===== config.mk =====
export PLATFORM = asap7
export DESIGN_NAME = invol_arbiter
export DESIGN_NICKNAME = d
export VERILOG_FILES = /design/src/rtl/invol_arbiter.sv
export SDC_FILE = /design/constraint.sdc
export NUM_CORES = 1
export LEC_CHECK = 0
export ABC_AREA = 0
export BUFFER_PORTS_ARGS = -buffer_cell BUFx4_ASAP7_75t_R
export CORE_ASPECT_RATIO = 2
export CORE_MARGIN = 1
export CORE_UTILIZATION = 50
export CORNER = WC
export DETAILED_ROUTE_END_ITERATION = 8
export GPL_TIMING_DRIVEN = 0
export PLACE_DENSITY = 0.73
export SLEW_MARGIN = 20
export SYNTH_ARGS = -nofsm -noshare
export SYNTH_HDL_FRONTEND = slang
export SYNTH_SLANG_ARGS = --single-unit

===== constraint.sdc =====
# times in ps, capacitances in fF
create_clock -name clk -period 610 [get_ports clk]
set_input_delay 122 -clock clk [delete_from_list [all_inputs] [get_ports clk]]
set_output_delay 122 -clock clk [all_outputs]
set_load 2 [all_outputs]

===== src/rtl/invol_arbiter.sv =====
// rtl/invol_arbiter.sv - round-robin arbiter for the shared involuntary-data response path
module invol_arbiter #(
  parameter int NUNITS    = 6,
  parameter int TIMEOUT   = 4096,
  parameter int UNIT_BITS = $clog2(NUNITS)
) (
  input  logic                 clk,
  input  logic                 rst,
  input  logic [NUNITS-1:0]    req,
  input  logic                 busy,
  input  logic [NUNITS-1:0]    unit_done,
  output logic [NUNITS-1:0]    grant,
  output logic [UNIT_BITS-1:0] owner,
  output logic                 active,
  output logic                 timeout_err,
  output logic [7:0]           abort_count
);

  localparam int TBITS = (TIMEOUT > 0) ? $clog2(TIMEOUT + 1) : 1;
  localparam logic [TBITS-1:0] TLIMIT = TBITS'(TIMEOUT);
  localparam logic [UNIT_BITS-1:0] LAST_UNIT = UNIT_BITS'(NUNITS - 1);

  typedef enum logic [1:0] {S_IDLE, S_WAIT, S_COOLDOWN} state_t;

  state_t               r_state, w_state_nxt;
  logic [NUNITS-1:0]    r_grant, w_grant_nxt;
  logic [UNIT_BITS-1:0] r_owner, w_owner_nxt;
  logic                 r_active, w_active_nxt;
  logic                 r_timeout_err, w_timeout_err_nxt;
  logic [7:0]           r_abort_count, w_abort_count_nxt;
  logic [UNIT_BITS-1:0] r_rr_ptr, w_rr_ptr_nxt;
  logic [TBITS-1:0]     r_timer, w_timer_nxt;

  logic                 w_found;
  logic [UNIT_BITS-1:0] w_sel;
  logic [UNIT_BITS-1:0] w_idx;
  logic                 w_first_cycle;
  logic                 w_owner_done;
  logic                 w_expired;
  logic                 w_end;

  function automatic logic [UNIT_BITS-1:0] wrap_add(input logic [UNIT_BITS-1:0] base,
                                                    input int off);
    int s;
    s = int'(base) + off;
    if (s >= NUNITS) s = s - NUNITS;
    return UNIT_BITS'(s);
  endfunction

  // First requester at or after rr_ptr, wrapping around.
  always_comb begin
    w_found = 1'b0;
    w_sel   = '0;
    w_idx   = '0;
    for (int i = 0; i < NUNITS; i++) begin
      w_idx = wrap_add(r_rr_ptr, i);
      if (!w_found && req[w_idx]) begin
        w_found = 1'b1;
        w_sel   = w_idx;
      end
    end
  end

  // The grant pulse marks the first WAIT cycle, where done is not yet accepted.
  assign w_first_cycle = |r_grant;
  assign w_owner_done  = unit_done[r_owner] && !w_first_cycle;
  assign w_expired     = (TIMEOUT != 0) && (r_timer == TLIMIT);

  always_comb begin
    w_state_nxt       = r_state;
    w_grant_nxt       = '0;
    w_owner_nxt       = r_owner;
    w_active_nxt      = r_active;
    w_timeout_err_nxt = 1'b0;
    w_abort_count_nxt = r_abort_count;
    w_rr_ptr_nxt      = r_rr_ptr;
    w_timer_nxt       = r_timer;
    w_end             = 1'b0;
    case (r_state)
      S_IDLE: begin
        if (!busy && w_found) begin
          w_state_nxt        = S_WAIT;
          w_grant_nxt[w_sel] = 1'b1;
          w_owner_nxt        = w_sel;
          w_active_nxt       = 1'b1;
          w_timer_nxt        = '0;
        end
      end
      S_WAIT: begin
        if (w_owner_done) begin
          w_end = 1'b1;
        end else if (w_expired) begin
          w_end             = 1'b1;
          w_timeout_err_nxt = 1'b1;
          if (r_abort_count != 8'hFF) w_abort_count_nxt = r_abort_count + 8'd1;
        end else if (r_timer != '1) begin
          w_timer_nxt = r_timer + 1'b1;
        end
        if (w_end) begin
          w_state_nxt  = S_COOLDOWN;
          w_active_nxt = 1'b0;
          w_rr_ptr_nxt = (r_owner == LAST_UNIT) ? '0 : r_owner + 1'b1;
        end
      end
      S_COOLDOWN: w_state_nxt = S_IDLE;
      default:    w_state_nxt = S_IDLE;
    endcase
  end

  always_ff @(posedge clk) begin
    if (rst) begin
      r_state       <= S_IDLE;
      r_grant       <= '0;
      r_owner       <= '0;
      r_active      <= 1'b0;
      r_timeout_err <= 1'b0;
      r_abort_count <= '0;
      r_rr_ptr      <= '0;
      r_timer       <= '0;
    end else begin
      r_state       <= w_state_nxt;
      r_grant       <= w_grant_nxt;
      r_owner       <= w_owner_nxt;
      r_active      <= w_active_nxt;
      r_timeout_err <= w_timeout_err_nxt;
      r_abort_count <= w_abort_count_nxt;
      r_rr_ptr      <= w_rr_ptr_nxt;
      r_timer       <= w_timer_nxt;
    end
  end

  assign grant       = r_grant;
  assign owner       = r_owner;
  assign active      = r_active;
  assign timeout_err = r_timeout_err;
  assign abort_count = r_abort_count;

endmodule

==> results.yml, run 1 <==
sta:
  max_freq_mhz: 1670
  clock_skew_ps: 6.09
  relSlewSlack: 0.678
  fin_crit_ps: 598
  finalSetupViolCount: 0
  worst_pin_slew_ps: 103
  hold_ws_ps: 83.4
  rsz0062_at_grt: "no"
  hold_violations: 0
  fin_crit_sh: 0.981
  slew_violations: 0
setup_path:
  cp_slowest_cell: "DFFHQNx1"
  r2r_setup_slack_ps: 12
  worstSetupPathType: "reg -> reg"
  cp_slowest_stage_delay_ps: 96
  start_kind: "flop"
  required_ps: 675
  endpoint_kind: "flop"
  cp_cell_sequence: "BUFx2 > NAND2x1 > OA21x2 > OA211x2 > OR3x1 > AO33x2 > AO221x1 > OAI22x1 > AND5x2"
  startpoint: "r_rr_ptr[0]"
  reg2reg_from: "r_rr_ptr[0]"
  cp_max_fo: 10
  arrival_ps: 664
cts:
  cts_made_buffers: 5
  root_buffer: "BUFx4"
  clk_path_buf_depth: 2
  insertion_delay_ps: 82
  cts.sinks: 37
  holdBufCountCts: 0
  cts-htree-levels: 2
  cts_tree: "built"
  clk_pin_slew_ps: 36
final_layout:
  final_core_util: 0.620
  nNetsFinal: 361
  final_layout_size_suffix_gt1_frac: 0.392
  syn2layout_area_growth_pct: 20.0
  n_antenna_cell: 0
logic_synthesis:
  syn_area_per_cell_um2: 0.123
  synthFlopType: "DFFHQNx1"
  synth_top_area_frac: 0.293
  synthesis.nets: 314
  ys_seq_area_frac: 0.293
  ys_top_cells_by_area: "DFFHQNx1, AND2x2, OA21x2"
  yosys_warnings: 1
  synth_top_area_cell: "DFFHQNx1"
  synth_area_um2: 36.8
  synth.ff_latch_count: 37
  ys_top_cells_by_count: "DFFHQNx1, INVx1, AND2x2, NAND2x1, OA21x2"
  yosysUniqueCellTypes: 38
  yosysMostFrequentCell: "DFFHQNx1"
  synthArstFlopShare: 0
  syn_inst: 299
floorplan:
  dieHeight_um: 14.1
  num_io_pins: 34
  chipWidth_um: 8.07
  placementRows: 44
  die_area_um2: 114
  initial_core_util: 0.517
  fp.coreArea_um2: 71.2
drt:
  drc_errors: 0
  drt_iter0_drc: 48
  first_pass_iters: 4
  wire_per_inst_um: 1.77
  ant_nets: 0
  vias: 2839
  via_per_inst: 6.53
  wl_m2_um: 210
  wirelength_um: 771
  wl_m4_um: 30
  m3WireLength_um: 491
global_route:
  use_m3: 0.235
  busiest_layer: "M3"
  use_m2: 0.115
  grt_pass1_vias: 2750
  use_m4: 0.0162
  grt_pass1_wl_um: 1220
  grt_overflow: 0
  grt_max_degree: 13
  grt_use_total: 0.0861
placement:
  io_buffers: 32
  routabilityCongestion: 0.549
  dp_hpwl_um: 648
run:
  maxCapViolCount: 0
pwr:
  p_leak_uw: 0.572
  power_density_nw_per_um2: 3900
  vdd_drop_max_v: 0.000981
run_status:
  status: "finished clean"
worst_hold_path:
  hold_path_class: "in -> reg"
  hp-start: "rst"
[stage by stage]
step           setup slack [ps]  TNS [ps]  cells  cell area (um2)  power (uW)
2_1_floorplan              40.4         0    299             36.8         126
3_3_place_gp              -27.5      -122    419             42.6         138
3_5_place_dp              -25.9      -113    419             42.6         138
4_1_cts                    9.12         0    428             43.5         171
5_1_grt                    1.12         0    435             44.1         178
6_report                   11.7         0    435             44.1         172
[worst max-delay path, delay by kind of cell, from the launching register on]
| kind | cells | cell delay (ps) |
|---|---|---|
| simple gates | 3 | 149 |
| flops | 1 | 96 |
| compound gates | 5 | 271 |
| buf+inv | 1 | 60 |
[cells by family after synthesis]
| group | share of synthesized area |
|---|---|
| XOR/XNOR | 0.0174 |
| AO/OA/AOI/OAI | 0.303 |
| flip-flops | 0.293 |
| buffers and inverters | 0.0725 |
| AND/OR/NAND/NOR | 0.313 |
[layout by cell type, fill, tap and decap left out, drive strengths merged]
cell,n
BUF,57
AO211,2
AOI21,8
AO221,4
NOR2,15
AND4,2
OA211,9
OA21,19
OR5,5
AO22,1
AOI211,2
AO32,1
OR2,7
AND2,23
OR3,17
INV,39
AO33,3
NAND2,21
OR4,6
AOI221,3
DFFHQN,37
OAI21,10
AOI22,3
NAND3,1
AND5,4
AO21,17
XNOR2,4
OAI22,7
OA31,2
NOR3,4
AND3,14
[sequential cells by signal (all words and copies together) (netlist names)]
signal	count
abort_count	8
active	1
grant	6
owner	3
r_rr_ptr	3
r_state	2
r_timer	13
timeout_err	1
[routing by layer]
layer,part of all wire,up-vias
M7,0,-
M6,0,0
M5,0.049,0
M4,0.039,26
M3,0.64,106
M2,0.27,1544
M1,-,1163
[power by group]
group | leakage, uW | switching [uW] | total (uW) | internal [uW]
clock network | 0.0120 | 19.6 | 33.8 | 14.2
logic | 0.466 | 39.4 | 74.4 | 34.5
registers | 0.0942 | 2.78 | 64.1 | 61.3
[timing repair]
item | 4_1_cts | 5_1_grt
setup buffers | 1 | 7
pin swaps | 1 | 2
gates resized for setup | 2 | 1
setup endpoints to repair | 4 | 7
[area by class of cell]
type                    count  area [um2]
multi-input cells         214        23.5
repair buffers             40        3.86
well taps                  88        2.57
clock inverters             2       0.175
fillers                   407        27.1
flip-flops and latches     37        10.8
plain buffers              11        1.05
clock buffers               6       0.583
inverters                  37        1.63
[path summary, 6_finish.rpt]
kind	end	depth (start not counted)
worst max-delay path	grant[0]	9
worst min-delay path	abort_count[7]	2
worst max register to register	grant[0]	9
worst min register to register	abort_count[7]	1
Power figures use the tool's default switching activity.
==> run 2: changes to the inputs <==
--- a/config.mk
+++ b/config.mk
@@ -12,4 +12,5 @@
 export CORE_UTILIZATION = 50
 export CORNER = WC
+export CTS_BUF_LIST = BUFx4_ASAP7_75t_R
 export DETAILED_ROUTE_END_ITERATION = 8
 export GPL_TIMING_DRIVEN = 0
==> constraint.sdc (replaced) <==
# times in ps, capacitances in fF
create_clock -name clk -period 610 [get_ports clk]
set_input_delay 61 -clock clk [delete_from_list [all_inputs] [get_ports clk]]
set_output_delay 61 -clock clk [all_outputs]
set_load 2 [all_outputs]
==> results.yml, run 2 (synthesis results as in run 1) <==
run_status:
  status: "finished clean"
cts:
  cts-htree-levels: 2
  clk_path_buf_depth: 2
  cts_made_buffers: 5
  cts_tree: "built"
  root_buffer: "BUFx4"
  cts.sinks: 37
  insertion_delay_ps: 82
  holdBufCountCts: 0
  clk_pin_slew_ps: 36
setup_path:
  cp_slowest_cell: "DFFHQNx1"
  arrival_ps: 664
  cp_cell_sequence: "BUFx2 > NAND2x1 > OA21x2 > OA211x2 > OR3x1 > AO33x2 > AO221x1 > OAI22x1 > AND5x2"
  endpoint_kind: "flop"
  r2r_cells: 9
  required_ps: 676
  r2r-end: "grant[0]"
  cp_slowest_stage_delay_ps: 97
  r2r_setup_slack_ps: 12
  worstSetupPathType: "reg -> reg"
  start_kind: "flop"
  reg2reg_from: "r_rr_ptr[0]"
  cp_max_fo: 10
pwr:
  clkPwrFrac: 0.201
  power_density_nw_per_um2: 3920
  power_switching_uw: 61.7
  pwr-share-comb: 0.429
  p_total_uw: 173
  seqPwrFrac: 0.370
  switching_share: 0.356
  vdd_drop_max_v: 0.000985
  p_int_uw: 111
  p_leak_uw: 0.573
placement:
  io_buffers: 32
  routabilityCongestion: 0.549
  dp_hpwl_um: 648
drt:
  wl_m2_um: 205
  first_pass_iters: 4
  drt_iter0_drc: 59
  wirelength_um: 768
  drc_errors: 0
  wire_per_inst_um: 1.77
  via_per_inst: 6.50
  ant_nets: 0
  wl_m4_um: 31
  m3WireLength_um: 491
  vias: 2828
worst_hold_path:
  whs_path_depth: 2
  holdPathEnd: "abort_count[7]"
  hp-start: "rst"
  hold_path_class: "in -> reg"
global_route:
  grt_max_degree: 13
  grt_overflow: 0
  grt_pass1_wl_um: 1220
  busiest_layer: "M3"
  use_m4: 0.0162
  grt_pass1_vias: 2749
  use_m3: 0.235
  use_m2: 0.115
  grt_use_total: 0.0862
final_layout:
  syn2layout_area_growth_pct: 20.0
  final_common_cell: "BUFx4"
  nNetsFinal: 361
  largest-register: "r_timer"
  n_antenna_cell: 0
  largest_reg_flops: 13
  layout_common_cells: "BUFx4, DFFHQNx1, INVx1, AND2x2, NAND2x1"
  final_layout_size_suffix_gt1_frac: 0.392
sta:
  tns_ps: 0
  worst_pin_slew_ps: 103
  rsz0062_at_grt: "no"
  hold_violations: 0
  slew_violations: 0
  relSlewSlack: 0.679
  clock_skew_ps: 5.79
  finalSetupViolCount: 0
  fin_crit_ps: 598
  fin_crit_sh: 0.980
  max_freq_mhz: 1670
floorplan:
  dieHeight_um: 14.1
  die_area_um2: 114
  chipWidth_um: 8.07
  num_io_pins: 34
  fp.coreArea_um2: 71.2
  initial_core_util: 0.517
  placementRows: 44
run:
  maxCapViolCount: 0
run 2: layer usage:
layer | part of all wire | up-vias
M5 | 0.051 | 0
M3 | 0.64 | 120
M4 | 0.040 | 32
M1 | - | 1163
M2 | 0.27 | 1513
M6 | 0 | 0
M7 | 0 | -
run 2: layout make-up:
type	count	area [um2]
repair buffers	40	3.86
clock buffers	6	0.612
multi-input cells	214	23.5
fillers	409	27.0
plain buffers	11	1.05
clock inverters	2	0.175
well taps	88	2.57
flip-flops and latches	37	10.8
inverters	37	1.63
run 2: repair_timing:
item                       CTS  global route
setup buffers                1             7
gates resized for setup      2             1
pin swaps                    1             2
setup endpoints to repair    4             7
run 2: stage by stage:
step / worst slack (ps) / cell area, um2 / instances / util / hold slack, ps
final: 12.1 / 44.2 / 435 / 0.620 / 22.2
after global routing: 1.12 / 44.2 / 435 / 0.620 / 22.2
after CTS: 9.12 / 43.6 / 428 / 0.612 / 19.7
after detailed placement: -6.56 / 42.6 / 419 / 0.599 / 84.3
after global placement: -9.07 / 42.6 / 419 / 0.599 / 83.3
after floorplan: 40.4 / 36.8 / 299 / - / 74.8
run 2: worst max path at each step:
stage | start | to | slack (ps)
5_1_grt | r_rr_ptr[0] | grant[0] | 1
3_3_place_gp | r_rr_ptr[0] | grant[0] | -9
6_report | r_rr_ptr[0] | grant[0] | 12
3_5_place_dp | r_rr_ptr[0] | grant[0] | -7
2_1_floorplan | r_rr_ptr[0] | grant[0] | 40
4_1_cts | r_rr_ptr[0] | owner[0] | 9
run 2: power by group through the flow:
stage	Sequential (uW)	Combinational, uW	Clock (uW)
floorplan	66.1	59.7	0
finish	64.1	74.3	34.9
global route	64.3	77.5	37.2
global placement	66.7	71.0	0
CTS	64.4	71.9	35.5
detailed placement	66.7	71.2	0
run 2: worst max-delay path: cells and delay by family (launching register included):
kind / cells / cell delay [ps]
simple gates: 3 / 150
buf+inv: 1 / 60
flops: 1 / 97
compound gates: 5 / 271
==> run 3: changes to the inputs <==
- CORE_ASPECT_RATIO: 2 -> 1.75
==> results.yml, run 3 (synthesis results as in run 1) <==
run_status:
  status: "finished clean"
final_layout:
  largest-register: "r_timer"
  final_core_util: 0.617
  largest_reg_flops: 13
  design_area_um2: 43.9
  final-instance-count-excl-fill: 430
  nNetsFinal: 362
  final_layout_size_suffix_gt1_frac: 0.397
  layout_common_cells: "DFFHQNx1, BUFx4, INVx1, AND2x2, NAND2x1"
  syn2layout_area_growth_pct: 19.3
  n_antenna_cell: 0
  fillCellCount: 439
floorplan:
  placementRows: 41
  dieHeight_um: 13.3
  die_area_um2: 113
  initial_core_util: 0.517
  chipWidth_um: 8.49
  fp.coreArea_um2: 71.1
  num_io_pins: 34
sta:
  finalSetupViolCount: 0
  slew_violations: 0
  rsz0062_at_grt: "yes"
  fin_crit_sh: 0.991
  fin_crit_ps: 605
  relSlewSlack: 0.702
  hold_violations: 0
  worst_pin_slew_ps: 95.4
  setup_ws_ps: 5.44
  max_freq_mhz: 1650
  clock_skew_ps: 5.34
pwr:
  p_total_uw: 170
  p_leak_uw: 0.571
  vdd_drop_max_v: 0.00113
  power_density_nw_per_um2: 3870
setup_path:
  required_ps: 667
  cp_slowest_stage_delay_ps: 98
  start_kind: "flop"
  endpoint_kind: "flop"
  cp_slowest_cell: "DFFHQNx1"
  cp_cell_sequence: "BUFx2 > OR4x1 > OA31x2 > OA31x2 > AND2x2 > OR5x1 > AO33x2 > OR2x2 > OAI21x1"
  arrival_ps: 661
  r2r_cells: 9
  cpMostUsedCell: "OA31x2"
  cp_max_fo: 4
  r2r_setup_slack_ps: 5
  worstSetupPathType: "reg -> reg"
cts:
  root_buffer: "BUFx4"
  insertion_delay_ps: 81
  cts-htree-levels: 2
  cts_made_buffers: 5
  cts.sinks: 37
  clk_path_buf_depth: 2
  cts_tree: "built"
  clk_pin_slew_ps: 35
placement:
  place_ws_ps: -11.1
  place_area_um2: 42.5
  place_inst: 413
  routabilityCongestion: 0.554
  io_buffers: 32
  dp_hpwl_um: 635
drt:
  drt_iter0_drc: 48
  via_per_inst: 6.64
  first_pass_iters: 2
  wire_per_inst_um: 1.81
  ant_nets: 0
  vias: 2855
  drc_errors: 0
  wirelength_um: 777
global_route:
  grt_pass1_vias: 2707
  grt_overflow: 0
  grt_max_degree: 12
  grt_pass1_wl_um: 1250
  grt_use_total: 0.0884
worst_hold_path:
  whs_path_depth: 2
  hold_path_class: "in -> reg"
run:
  maxCapViolCount: 0
-- run 3: cell count changes in the layout (fill, tap and decap cells not counted) --
cell   change
BUFx2      +1
BUFx4      -1
INVx1      -1
INVx2      +4
INVx3      -1
INVx5      -1
OR2x2      +1
OR2x6      -1
-- run 3: final cells by class --
cell class              instances  area, um2  area share
well taps                      82       2.39      0.0545
inverters                      37       1.65      0.0375
clock inverters                 3      0.175     0.00399
flip-flops and latches         37       10.8       0.246
plain buffers                  11       1.06      0.0242
clock buffers                   5      0.510      0.0116
multi-input cells             214       23.4       0.533
repair buffers                 41       3.92      0.0893
-- run 3: worst paths after layout --
kind,from,endpoint
setup reg to reg,r_rr_ptr[2],owner[0]
hold reg to reg,active,active
setup / recovery,r_rr_ptr[2],owner[0]
hold / removal,rst,abort_count[7]
-- run 3: power by group --
part | total, uW | internal (uW) | leakage [uW] | switching, uW
sequential | 64.1 | 61.3 | 0.0942 | 2.73
combinational | 74.3 | 34.1 | 0.466 | 39.7
clock | 31.3 | 12.6 | 0.0104 | 18.7
total | 170 | 108 | 0.571 | 61.1
-- run 3: what timing repair did --
action                     CTS  global route
hold buffers                 0             0
setup buffers                1             8
pin swaps                    1             1
resized for setup            0             4
setup endpoints to repair    4            11
-- run 3: critical path, delay by kind of cell, from the launching register on --
family                 cells  cell delay (ps)
DFF                        1               98
and+or+nand+nor            4              248
buffers and inverters      1               43
AOI/OAI and AO/OA          4              188
-- run 3: stage by stage --
stage | hold slack (ps) | setup TNS, ps
finish | 23.4 | 0
global route | 19.5 | -2.87
CTS | 20.4 | 0
detailed placement | 78.2 | -11.1
global placement | 77.8 | -14.0
floorplan | 74.8 | 0
-- run 3: metal layers --
layer,GRT usage,routed length (um)
M4,0.0198,36
M7,0,0
M3,0.221,477
M5,0.0344,28
M2,0.145,234
M6,0,0
